[config.mk]
export PLATFORM = ihp-sg13g2
export DESIGN_NAME = fetch_sequencer_flat
export DESIGN_NICKNAME = d
export VERILOG_FILES = /design/src/rtl/fetch_sequencer_if.sv /design/src/rtl/fetch_sequencer.sv /design/src/flat_wrapper.sv
export SDC_FILE = /design/constraint.sdc
export NUM_CORES = 1
export LEC_CHECK = 0
export BUFFER_PORTS_ARGS = -buffer_cell sg13g2_buf_1
export CAP_MARGIN = 20
export CORE_ASPECT_RATIO = 0.6
export CORE_MARGIN = 24
export CORE_UTILIZATION = 30
export DETAILED_ROUTE_END_ITERATION = 10
export PLACE_DENSITY = 0.6
export SLEW_MARGIN = 20
export SYNTH_ARGS = -nofsm -noshare
export SYNTH_HDL_FRONTEND = slang
export SYNTH_SLANG_ARGS = --single-unit
[constraint.sdc]
create_clock -name clk -period 2 [get_ports clk]
set_input_delay 0 -clock clk [delete_from_list [all_inputs] [get_ports clk]]
set_output_delay 0 -clock clk [all_outputs]
set_load 0.05 [all_outputs]
[src/rtl/fetch_sequencer_if.sv]
// fetch_sequencer_if: bundles the instruction-memory, redirect and decode handshake signals of the fetch stage
//   master : fetch_sequencer side (drives imem_rd/imem_addr, out_* and fetch_count)
//   slave  : environment side (drives imem_rdata, redirect/redirect_pc, out_ready)
interface fetch_sequencer_if;
    logic        imem_rd;
    logic [27:0] imem_addr;
    logic [7:0]  imem_rdata;
    logic        redirect;
    logic [31:0] redirect_pc;
    logic        out_valid;
    logic        out_ready;
    logic [31:0] out_instr;
    logic [31:0] out_pc;
    logic [31:0] out_next_pc;
    logic [31:0] fetch_count;
    modport master (
        output imem_rd, imem_addr, out_valid, out_instr, out_pc, out_next_pc, fetch_count,
        input  imem_rdata, redirect, redirect_pc, out_ready
    );
    modport slave (
        input  imem_rd, imem_addr, out_valid, out_instr, out_pc, out_next_pc, fetch_count,
        output imem_rdata, redirect, redirect_pc, out_ready
    );
endinterface

[src/rtl/fetch_sequencer.sv]
// fetch_sequencer: owns the PC, reads four bytes from a byte-wide imem and hands a big-endian 32-bit instruction to decode
//   clk    : rising-edge clock
//   rst_n  : asynchronous active-low reset
//   bus    : fetch_sequencer_if.master (imem read port, redirect, decode valid/ready, fetch_count)
module fetch_sequencer #(
    parameter logic [31:0] RESET_PC = 32'h0000_0000
) (
    input  logic              clk,
    input  logic              rst_n,
    fetch_sequencer_if.master bus
);
    typedef enum logic [1:0] {IDLE, FETCH, VALID} state_t;
    state_t      state_q, state_d;
    logic [31:0] pc_q, pc_d;
    logic [31:0] asm_q, asm_d;
    logic [31:0] count_q, count_d;
    logic [2:0]  cnt_q, cnt_d;
    logic        valid_q, valid_d;
    logic        rd_q, rd_d;
    logic [1:0]  lane;
    always_comb begin
        state_d = state_q;
        pc_d    = pc_q;
        asm_d   = asm_q;
        count_d = count_q;
        cnt_d   = cnt_q;
        // byte returned this cycle belongs to the read issued at cnt-1; lane 0 is the MSB
        lane    = cnt_q[1:0] - 2'd1;
        case (state_q)
            IDLE: begin
                state_d = FETCH;
                cnt_d   = 3'd0;
                asm_d   = 32'd0;
            end
            FETCH: begin
                cnt_d = cnt_q + 3'd1;
                if (cnt_q != 3'd0) asm_d[{~lane, 3'b111} -: 8] = bus.imem_rdata;
                if (cnt_q == 3'd4) state_d = VALID;
            end
            VALID: if (bus.out_ready) begin
                pc_d    = pc_q + 32'd4;
                count_d = count_q + 32'd1;
                state_d = FETCH;
                cnt_d   = 3'd0;
                asm_d   = 32'd0;
            end
            default: state_d = IDLE;
        endcase
        // redirect overrides the sequential PC but leaves a coincident handshake counted
        if (bus.redirect) begin
            pc_d    = bus.redirect_pc & ~32'd3;
            state_d = FETCH;
            cnt_d   = 3'd0;
            asm_d   = 32'd0;
        end
        valid_d = state_d == VALID;
        rd_d    = (state_d == FETCH) && (cnt_d < 3'd4);
    end
    always_ff @(posedge clk or negedge rst_n) begin
        if (!rst_n) begin
            state_q <= IDLE;
            pc_q    <= RESET_PC;
            asm_q   <= 32'd0;
            count_q <= 32'd0;
            cnt_q   <= 3'd0;
            valid_q <= 1'b0;
            rd_q    <= 1'b0;
        end else begin
            state_q <= state_d;
            pc_q    <= pc_d;
            asm_q   <= asm_d;
            count_q <= count_d;
            cnt_q   <= cnt_d;
            valid_q <= valid_d;
            rd_q    <= rd_d;
        end
    end
    assign bus.imem_rd     = rd_q;
    assign bus.imem_addr   = pc_q[27:0] + {25'd0, cnt_q};
    assign bus.out_valid   = valid_q;
    assign bus.out_instr   = asm_q;
    assign bus.out_pc      = pc_q;
    assign bus.out_next_pc = pc_q + 32'd4;
    assign bus.fetch_count = count_q;
endmodule
[src/flat_wrapper.sv]
// flat-port wrapper written by rule: the top's interface ports become plain ports
module fetch_sequencer_flat 
#(
    parameter logic [31:0] RESET_PC = 32'h0000_0000
)
  (clk, rst_n, bus_imem_rd, bus_imem_addr, bus_out_valid, bus_out_instr, bus_out_pc, bus_out_next_pc, bus_fetch_count, bus_imem_rdata, bus_redirect, bus_redirect_pc, bus_out_ready);
  fetch_sequencer_if bus_i ();
  input  logic clk;
  input  logic rst_n;
  output wire logic [$bits(bus_i.imem_rd)-1:0] bus_imem_rd;
  output wire logic [$bits(bus_i.imem_addr)-1:0] bus_imem_addr;
  output wire logic [$bits(bus_i.out_valid)-1:0] bus_out_valid;
  output wire logic [$bits(bus_i.out_instr)-1:0] bus_out_instr;
  output wire logic [$bits(bus_i.out_pc)-1:0] bus_out_pc;
  output wire logic [$bits(bus_i.out_next_pc)-1:0] bus_out_next_pc;
  output wire logic [$bits(bus_i.fetch_count)-1:0] bus_fetch_count;
  input wire logic [$bits(bus_i.imem_rdata)-1:0] bus_imem_rdata;
  input wire logic [$bits(bus_i.redirect)-1:0] bus_redirect;
  input wire logic [$bits(bus_i.redirect_pc)-1:0] bus_redirect_pc;
  input wire logic [$bits(bus_i.out_ready)-1:0] bus_out_ready;
  assign bus_imem_rd = bus_i.imem_rd;
  assign bus_imem_addr = bus_i.imem_addr;
  assign bus_out_valid = bus_i.out_valid;
  assign bus_out_instr = bus_i.out_instr;
  assign bus_out_pc = bus_i.out_pc;
  assign bus_out_next_pc = bus_i.out_next_pc;
  assign bus_fetch_count = bus_i.fetch_count;
  assign bus_i.imem_rdata = bus_imem_rdata;
  assign bus_i.redirect = bus_redirect;
  assign bus_i.redirect_pc = bus_redirect_pc;
  assign bus_i.out_ready = bus_out_ready;
  fetch_sequencer #(.RESET_PC(RESET_PC)) u_core (.clk(clk), .rst_n(rst_n), .bus(bus_i));
endmodule
==> results.sh, run 1 <==
export IMPL_outcome="finished with violations"
export IMPL_violations="max-fanout violations"
export IMPL_maxSlewHeadroom_pct=82.98
export IMPL_root_buffer="buf_8"
export IMPL_critPathSlowestCell="nand3_1"
export IMPL_numCtsBuffers=17
export IMPL_vdd_drop_max_mv=4.520
export IMPL_coreArea_sq_um=32200
export IMPL_rows=36
export IMPL_leakagePower_nw=1267
export IMPL_initial_core_util_pct=31.34
export IMPL_post_route_util_pct=40.90
export IMPL_ys_warn_count=1
export IMPL_fin_crit_ns=1.854
export IMPL_crit_chain="nand3_1 > nor4_2 > and2_1 > buf_1 > nand3_1 > xnor2_1 > buf_8"
export IMPL_setup_viol=0
export IMPL_die_h_um=190.1
export IMPL_drt_iter0_markers=228
export IMPL_dp_hpwl_mm=21.47
export IMPL_r2r_cells=7
export IMPL_crit_top_cell="nand3_1"
export IMPL_r2r_end="u_core.bus.out_pc[23]"
export IMPL_final_common_cell="buf_1"
export IMPL_cp_arrival_ns=1.85
export IMPL_htreeDepth=4
export IMPL_synth_seq_area_share_pct=48.54
export IMPL_post_dp_cell_area_sq_um=11650
export IMPL_area_growth_pct=30.49
export IMPL_place_congestion=0.5651
export IMPL_p_per_area_nw_per_um2=423.9
export IMPL_routedWlPerCell_um=30.42
export IMPL_first_global_vias=5240
export IMPL_final_max_slew_viol_count=0
export IMPL_first_pass_iters=4
export IMPL_cts_buffer_depth=2
export IMPL_pre_cts_ws_ns=0.3346
export IMPL_layout_drive_gt1_share_pct=6.085
export IMPL_cpLargestDelayFamily="simple AND/OR/NAND/NOR gates"
export IMPL_p_total_mw=5.583
export IMPL_clk_latency_ns=0.29
export IMPL_overflow=0
export IMPL_antennaDiodeCount=0
export IMPL_synth_cell_type_count=32
export IMPL_min_path_type="in2async"
export IMPL_drv_fanout=1
export IMPL_synth_top_area_share_pct=48.54
export IMPL_setup_tns_ns=0
export IMPL_crit_path_max_fanout=8
export IMPL_worstMarginPinSlew_ns=0.4267
export IMPL_synthCells=604
export IMPL_r2r_start="u_core.bus.out_pc[19]"
export IMPL_worstSetupPathType="reg2out"
export IMPL_drc=0
export IMPL_final_nets=905
export IMPL_max_freq_ghz=0.5393
export IMPL_clk_pin_slew_ns=0.03
export IMPL_drt_total_wl_mm=26.50
export IMPL_synth_area_leaders="dfrbpq_1, xnor2_1, nand2_1, xor2_1, o21ai_1"
export IMPL_nWellTaps=0
export IMPL_cts_tree="built"
export IMPL_routed_via_density=5.447
export IMPL_hold_viol_final=0
export IMPL_rrSetupSlack_ns=0.40
export IMPL_rsz0062_at_grt="false"
export IMPL_clock_skew_ns=0.004543
export IMPL_cp_start_kind="flip-flop"
export IMPL_maxCapViolCount=0
export IMPL_setup_slack_ns=0.1457
export IMPL_fin_area_sq_um=13170
export IMPL_end_kind="primary output"
export IMPL_synthesis_area_sq_um=10090
export IMPL_synth_area_leader_cell="dfrbpq_1"
export IMPL_grt_max_degree=17
export IMPL_slowest_delay_ns=0.28
export IMPL_cts_sinks=100
export IMPL_vias=4744
export IMPL_die_area_sq_um=54130
export IMPL_path_buf_inv=2
export IMPL_avgSynthCellArea_sq_um=16.71
export IMPL_post_route_period_util_pct=92.71
export IMPL_port_buffers=195
export IMPL_synth_seq_cells=100
export IMPL_final_cell_mix="buf_1, dfrbpq_1, nand2_1, xnor2_1, inv_1"
export IMPL_drtAntennaViolNets=0
export IMPL_grt_first_pass_wirelength_mm=39.41
export IMPL_grtUsageTotal_pct=6.433
export IMPL_grt_antenna_before_repair=0
export IMPL_num_io_pins=202
export IMPL_worstPathRequired_ns=2.00
export IMPL_die_width_um=284.8
[per-stage QoR]
stage | hold slack [ns] | cells
2_1_floorplan | 0.09557 | 607
5_1_grt | 0.1962 | 871
3_5_place_dp | 0.1630 | 799
6_report | 0.1764 | 871
4_1_cts | 0.1733 | 871
3_3_place_gp | 0.1632 | 799
[how the worst max path moves through the flow]
| stage | startpoint | endpoint | slack [ns] | cells after the start |
|---|---|---|---|---|
| final | u_core.bus.out_pc[19] | bus_imem_addr[25] | 0.15 | 7 |
| after global routing | u_core.bus.out_pc[9] | bus_imem_addr[18] | 0.007 | 8 |
| after CTS | u_core.bus.out_pc[19] | bus_imem_addr[25] | 0.1 | 7 |
| after detailed placement | u_core.bus.out_pc[9] | bus_imem_addr[20] | 0.33 | 6 |
| after global placement | u_core.state_q[0] | u_core.bus.fetch_count[22] | 0.37 | 6 |
| after floorplan | u_core.bus.out_pc[8] | bus_imem_addr[21] | 0.34 | 7 |
[synth_stat cells]
master	number
buf_2	13
or3_1	1
a21oi_1	7
o21ai_1	39
mux2_1	3
nand3b_1	2
nor2_1	15
nand2b_1	6
nor3_1	5
nand2_1	86
xor2_1	34
and3_1	9
or2_1	1
xnor2_1	83
nor4_1	1
nand4_1	22
nor4_2	2
and2_1	14
buf_16	1
buf_4	5
a22oi_1	24
nor2b_1	2
a21o_1	2
nor3_2	6
inv_1	38
nand3_1	34
dfrbpq_1	100
buf_1	38
or3_2	1
and4_1	6
tielo	1
buf_8	3
[report_power, final]
group	switching, mW	internal, mW	total (mW)
Sequential	0.0739	2.80	2.88
Combinational	0.585	0.265	0.850
Clock	0.640	1.21	1.86
Total	1.30	4.28	5.58
[layout make-up]
class | count | area (sq um)
tie cells | 4 | 29.03
clock inverters | 12 | 65.32
repair buffers | 295 | 2812
clock buffers | 17 | 749.3
fillers | 2022 | 19030
flip-flops and latches | 100 | 4899
inverters | 38 | 206.8
multi-input cells | 405 | 4409
[registers in the layout (all words and copies together), names as in the netlist]
name                    flops
u_core.bus.out_instr       32
u_core.state_q              2
u_core.bus.imem_rd          1
u_core.bus.fetch_count     32
u_core.cnt_q                3
u_core.bus.out_pc          30
[kinds of logic (layout without fill, tap and decap cells)]
kind of cell	count (synthesis)	in the layout	synth area share (%)
muxes	3	3	0.5393
buffers and inverters	98	362	7.820
other	1	4	0.07191
xor gates and xnor gates	117	117	16.83
DFF	100	100	48.54
and+or+nand+nor	213	213	19.24
AOI/OAI and AO/OA	72	72	6.966
[per-layer routing]
metal   GRT usage, %  wire [um]
Metal3         11.77      13140
Metal5             0          0
Metal4             0         78
Metal2         14.16      13280
[repair_timing]
action                                 4_1_cts  5_1_grt
endpoints found under the hold margin       64        0
gates resized for setup                      0        1
hold buffers                                40        0
setup endpoints to repair                    1        1
pin swaps                                    1        0
cloned                                       0        0
setup buffers                                3        0
(Power assumes the default switching activity.)
==> inputs of run 2 (changes only) <==
- ABC_AREA: default -> 1
==> results.sh, run 2 <==
export IMPL_final_max_slew_viol_count=0
export IMPL_drc=0
export IMPL_worstPathRequired_ns=2.00
export IMPL_vias=5181
export IMPL_pre_cts_ws_ns=0.07215
export IMPL_grt_antenna_before_repair=0
export IMPL_first_pass_iters=4
export IMPL_coreArea_sq_um=30350
export IMPL_clk_latency_ns=0.30
export IMPL_placed_cells=836
export IMPL_critPathSlowestCell="dfrbpq_2"
export IMPL_end_kind="primary output"
export IMPL_setup_viol=0
export IMPL_ys_warn_count=1
export IMPL_num_io_pins=202
export IMPL_root_buffer="buf_8"
export IMPL_port_buffers=195
export IMPL_maxCapViolCount=0
export IMPL_routedWlPerCell_um=30.39
export IMPL_hold_viol_final=0
export IMPL_drtAntennaViolNets=0
export IMPL_post_route_util_pct=43.29
export IMPL_synth_seq_area_share_pct=51.51
export IMPL_synth_top_area_share_pct=51.51
export IMPL_numCtsBuffers=17
export IMPL_antennaDiodeCount=0
export IMPL_grt_first_pass_wirelength_mm=41.02
export IMPL_cts_tree="built"
export IMPL_p_per_area_nw_per_um2=514.8
export IMPL_crit_chain="nand2_2 > nor2b_2 > nand2_2 > nor2b_2 > nand2_2 > nor2_2 > nand2_2 > nor3_2 > nand2_2 > nor2_2 > nand2_2 > nor3_2 > xnor2_1 > o21ai_1 > buf_8"
export IMPL_place_congestion=0.5986
export IMPL_yosys_top_cells_count="dfrbpq_1, nand2_1, inv_1, o21ai_1, xnor2_1"
export IMPL_die_area_sq_um=51660
export IMPL_area_growth_pct=38.17
export IMPL_setup_slack_ns=0.07455
export IMPL_grt_max_degree=17
export IMPL_final_cell_mix="buf_1, inv_1, dfrbpq_1, nand2_1, o21ai_1"
export IMPL_crit_path_max_fanout=5
export IMPL_max_freq_ghz=0.5194
export IMPL_synthesis_area_sq_um=9511
export IMPL_layout_drive_gt1_share_pct=8.191
export IMPL_overflow=0
export IMPL_fin_crit_ns=1.925
export IMPL_drv_fanout=1
export IMPL_first_global_vias=5513
export IMPL_vdd_drop_max_mv=6.104
export IMPL_cp_start_kind="flip-flop"
export IMPL_maxSlewHeadroom_pct=81.51
export IMPL_synthCells=618
export IMPL_worstMarginPinSlew_ns=0.4637
export IMPL_violations="max-fanout violations"
export IMPL_route_metal4_wl_um=335
export IMPL_synth_cell_type_count=27
export IMPL_clock_skew_ns=0.005628
export IMPL_nWellTaps=0
export IMPL_final_nets=971
export IMPL_worstSetupPathType="reg2out"
export IMPL_clk_pin_slew_ns=0.03
export IMPL_die_h_um=185.9
export IMPL_rsz0062_at_grt="true"
export IMPL_die_width_um=277.9
export IMPL_synth_area_leaders="dfrbpq_1, xnor2_1, nand2_1, o21ai_1, inv_1"
export IMPL_finalNonFillerCells=940
export IMPL_dp_hpwl_mm=22.95
export IMPL_wl_metal3_mm=15.05
export IMPL_htreeDepth=4
export IMPL_synth_most_common_cell="dfrbpq_1"
export IMPL_min_path_type="in2reg"
export IMPL_metal2Wirelength_mm=13.18
export IMPL_cts_sinks=100
export IMPL_grtUsageTotal_pct=7.160
export IMPL_outcome="finished with violations"
export IMPL_avgSynthCellArea_sq_um=15.39
export IMPL_cp_arrival_ns=1.93
export IMPL_cts_buffer_depth=2
export IMPL_drt_iter0_markers=296
export IMPL_synth_seq_cells=100
export IMPL_initial_core_util_pct=31.33
export IMPL_drt_total_wl_mm=28.56
export IMPL_rows=35
export IMPL_synth_area_leader_cell="dfrbpq_1"
export IMPL_crit_top_cell="nand2_2"
export IMPL_final_common_cell="buf_1"
export IMPL_leakagePower_nw=1155
export IMPL_post_route_period_util_pct=96.27
export IMPL_routed_via_density=5.512
export IMPL_synthFlopType="dfrbpq_1"
export IMPL_slowest_delay_ns=0.20
==> run 2: repair_timing <==
item	in CTS	in global routing
gates cloned	0	0
setup buffers	7	27
gates resized for setup	7	16
hold buffers	39	0
pin swaps	5	15
endpoints found under the setup margin	12	28
endpoints found under the hold margin	48	0
==> run 2: critical path, delay by kind of cell, from the launching register on <==
family	cells	cell delay (ns)
flip-flops	1	0.20
buffers and inverters	1	0.13
AO/OA/AOI/OAI	1	0.16
XOR/XNOR	1	0.13
AND/OR/NAND/NOR	12	0.99
==> run 2: path summary, 6_finish.rpt <==
kind | start | endpoint | slack, ns | cells after the start
setup / recovery | u_core.bus.out_pc[3] | bus_imem_addr[19] | 0.07 | 15
hold / removal | bus_redirect | u_core.bus.out_pc[4] | 0.05 | 3
setup reg to reg | u_core.state_q[0] | u_core.bus.fetch_count[22] | 0.11 | 13
hold reg to reg | u_core.bus.fetch_count[31] | u_core.bus.fetch_count[31] | 0.28 | 1
max in group asynchronous | rst_n | u_core.bus.fetch_count[15] | 1.36 | 4
min in group asynchronous | rst_n | u_core.bus.fetch_count[5] | 0.12 | 2
==> run 2: stage by stage <==
stage	hold slack (ns)	total power, mW	TNS (ns)	area [sq um]
after floorplan	0.09701	4.311	-0.08983	9585
after global placement	0.1949	4.835	0	11330
after detailed placement	0.1987	4.837	0	11330
after CTS	0.05450	6.796	-0.02538	12890
after global routing	0.07286	7.032	-1.136	13140
final	0.05322	6.765	0	13140
==> run 2: per-layer routing <==
layer | GRT usage (%) | vias up | part of all wire (%)
Metal5 | 0 | - | 0
Metal4 | 0 | 0 | 1.2
Metal3 | 13.91 | 63 | 53
Metal2 | 14.73 | 2401 | 46
Metal1 | - | 2717 | -
==> run 2: cells by family after synthesis <==
family | count (synthesis) | share of synthesized area, %
and+or+nand+nor | 225 | 20.09
buffers and inverters | 124 | 8.032
AOI/OAI and AO/OA | 107 | 10.94
DFF | 100 | 51.51
xor gates and xnor gates | 60 | 9.158
muxes | 1 | 0.1908
other | 1 | 0.07631
==> run 2: power by group <==
part	switching (mW)	internal [mW]
clock network	0.651	1.23
registers	0.135	3.04
logic	1.28	0.426
total	2.06	4.70
==> run 2: cell type report <==
cell class | count | area (sq um)
Clock inverter | 12 | 65.32
Fill cell | 1871 | 17210
Inverter | 91 | 502.6
Timing Repair Buffer | 320 | 2927
Multi-Input combinational cell | 393 | 3941
Clock buffer | 20 | 771.1
Tie cell | 4 | 29.03
Sequential cell | 100 | 4906
==> inputs of run 3 (changes only) <==
- CORE_UTILIZATION: 30 -> 55
- PLACE_DENSITY: 0.6 -> 0.95
==> results.sh, run 3 (synthesized netlist as in run 2, its figures left out) <==
export IMPL_outcome="finished with violations"
export IMPL_violations="max-fanout violations"
export IMPL_use_metal3_pct=18.36
export IMPL_routed_via_density=5.962
export IMPL_area_growth_pct=36.13
export IMPL_cp_start_kind="flip-flop"
export IMPL_cts_tree="built"
export IMPL_port_buffers=195
export IMPL_fin_crit_ns=1.964
export IMPL_grt_first_pass_wirelength_mm=39.28
export IMPL_nWellTaps=0
export IMPL_crit_chain="nand2_2 > nor2b_2 > nand2_2 > nor2b_2 > nand2_2 > buf_1 > nor2_2 > inv_1 > nor4_2 > nand2_2 > nor2_1 > xnor2_1 > buf_1"
export IMPL_slowest_delay_ns=0.25
export IMPL_initial_core_util_pct=57.11
export IMPL_final_max_slew_viol_count=0
export IMPL_clock_skew_ns=0.005489
export IMPL_final_nets=961
export IMPL_setup_viol=0
export IMPL_rows=26
export IMPL_rsz0062_at_grt="true"
export IMPL_worstSetupPathType="reg2out"
export IMPL_grt_antenna_before_repair=0
export IMPL_finalNonFillerCells=930
export IMPL_min_path_type="in2async"
export IMPL_place_congestion=0.6212
export IMPL_routedWlPerCell_um=29.60
export IMPL_p_total_mw=6.719
export IMPL_crit_path_max_fanout=5
export IMPL_maxSlewHeadroom_pct=82.46
export IMPL_drtAntennaViolNets=0
export IMPL_hold_viol_final=0
export IMPL_clk_pin_slew_ns=0.03
export IMPL_clk_latency_ns=0.29
export IMPL_hold_slack_ns=0.02206
export IMPL_use_metal4_pct=0
export IMPL_fin_area_sq_um=12950
export IMPL_grtUsageTotal_pct=10.73
export IMPL_die_area_sq_um=32640
export IMPL_coreArea_sq_um=16650
export IMPL_dp_hpwl_mm=20.35
export IMPL_drt_iter0_markers=433
export IMPL_grt_max_degree=17
export IMPL_end_kind="primary output"
export IMPL_root_buffer="buf_8"
export IMPL_post_route_period_util_pct=98.18
export IMPL_htreeDepth=4
export IMPL_cp_arrival_ns=1.96
export IMPL_antennaDiodeCount=0
export IMPL_placed_cells=828
export IMPL_metal2_usage_pct=25.41
export IMPL_max_freq_ghz=0.5093
export IMPL_setup_tns_ns=0
export IMPL_maxCapViolCount=0
export IMPL_die_width_um=217.8
export IMPL_drv_fanout=1
export IMPL_drt_total_wl_mm=27.53
export IMPL_overflow=0
export IMPL_p_per_area_nw_per_um2=518.9
export IMPL_worstPathRequired_ns=2.00
export IMPL_worstMarginPinSlew_ns=0.4398
export IMPL_grt_busiest_layer="Metal2"
export IMPL_vias=5545
export IMPL_first_global_vias=5347
export IMPL_first_pass_iters=5
export IMPL_critPathSlowestCell="buf_1"
export IMPL_drc=0
export IMPL_numCtsBuffers=17
export IMPL_die_h_um=149.9
export IMPL_vdd_drop_max_mv=14.13
export IMPL_cts_sinks=100
export IMPL_leakagePower_nw=331.4
export IMPL_cts_buffer_depth=2
export IMPL_num_io_pins=202
export IMPL_final_common_cell="buf_1"
export IMPL_final_cell_mix="buf_1, inv_1, dfrbpq_1, nand2_1, o21ai_1"
export IMPL_crit_top_cell="nand2_2"
export IMPL_post_dp_cell_area_sq_um=11100
export IMPL_layout_drive_gt1_share_pct=7.849
[run 3: changes by cell type in the layout (fill, tap and decap cells not counted), moves of 2 or more]
cell    before  now
nor4_2       2    4
nor2_2       5    7
buf_2       10   12
nor4_1       6    4
buf_8       13    3
nor2_1      26   24
buf_1      257  254
[run 3: layer usage]
metal | vias to the layer above | wire (um)
Metal2 | 2582 | 13260
Metal5 | - | 68
Metal1 | 2696 | -
Metal3 | 255 | 12920
Metal4 | 12 | 1273
[run 3: repair_timing]
action                                  4_1_cts  5_1_grt
setup buffers                                 5       25
hold buffers                                 40        0
pin swaps                                     5       11
endpoints found under the setup margin       19       32
gates resized for setup                      10       22
hold endpoints to repair                     50        0
[run 3: final cells by class]
| type | count | area, sq um |
|---|---|---|
| tie cells | 4 | 29.03 |
| fillers | 667 | 3705 |
| clock inverters | 12 | 65.32 |
| clock buffers | 20 | 771.1 |
| flip-flops and latches | 100 | 4908 |
| inverters | 91 | 500.8 |
| repair buffers | 310 | 2703 |
| multi-input cells | 393 | 3970 |
[run 3: final timing paths]
check / startpoint / to / slack [ns] / depth (start not counted)
max in group asynchronous: rst_n / u_core.bus.out_instr[6] / 1.31 / 4
worst max-delay path: u_core.bus.out_pc[3] / bus_imem_addr[24] / 0.04 / 13
min in group clk: bus_redirect_pc[31] / u_core.bus.out_pc[31] / 0.28 / 4
worst max register to register: u_core.state_q[1] / u_core.bus.fetch_count[21] / 0.08 / 10
worst min-delay path: rst_n / u_core.bus.out_instr[30] / 0.02 / 1
worst min register to register: u_core.bus.fetch_count[26] / u_core.bus.fetch_count[26] / 0.29 / 1
[run 3: power by group]
group          internal [mW]  total, mW  switching (mW)
combinational          0.397       1.68            1.28
clock                   1.23       1.85           0.621
sequential              3.05       3.19           0.144
[run 3: per-stage QoR]
| step | worst slack (ns) | utilization, % |
|---|---|---|
| after CTS | -0.05263 | 76.04 |
| after global placement | 0.2196 | 66.68 |
| after global routing | -0.1113 | 77.75 |
| after floorplan | -0.02717 | - |
| final | 0.03635 | 77.75 |
| after detailed placement | 0.1305 | 66.68 |
[run 3: critical path: cells and delay by family (launching register included)]
family / cells / cell delay (ns)
buffers and inverters: 3 / 0.42
AND/OR/NAND/NOR: 9 / 0.93
XOR/XNOR: 1 / 0.12
flip-flops: 1 / 0.21
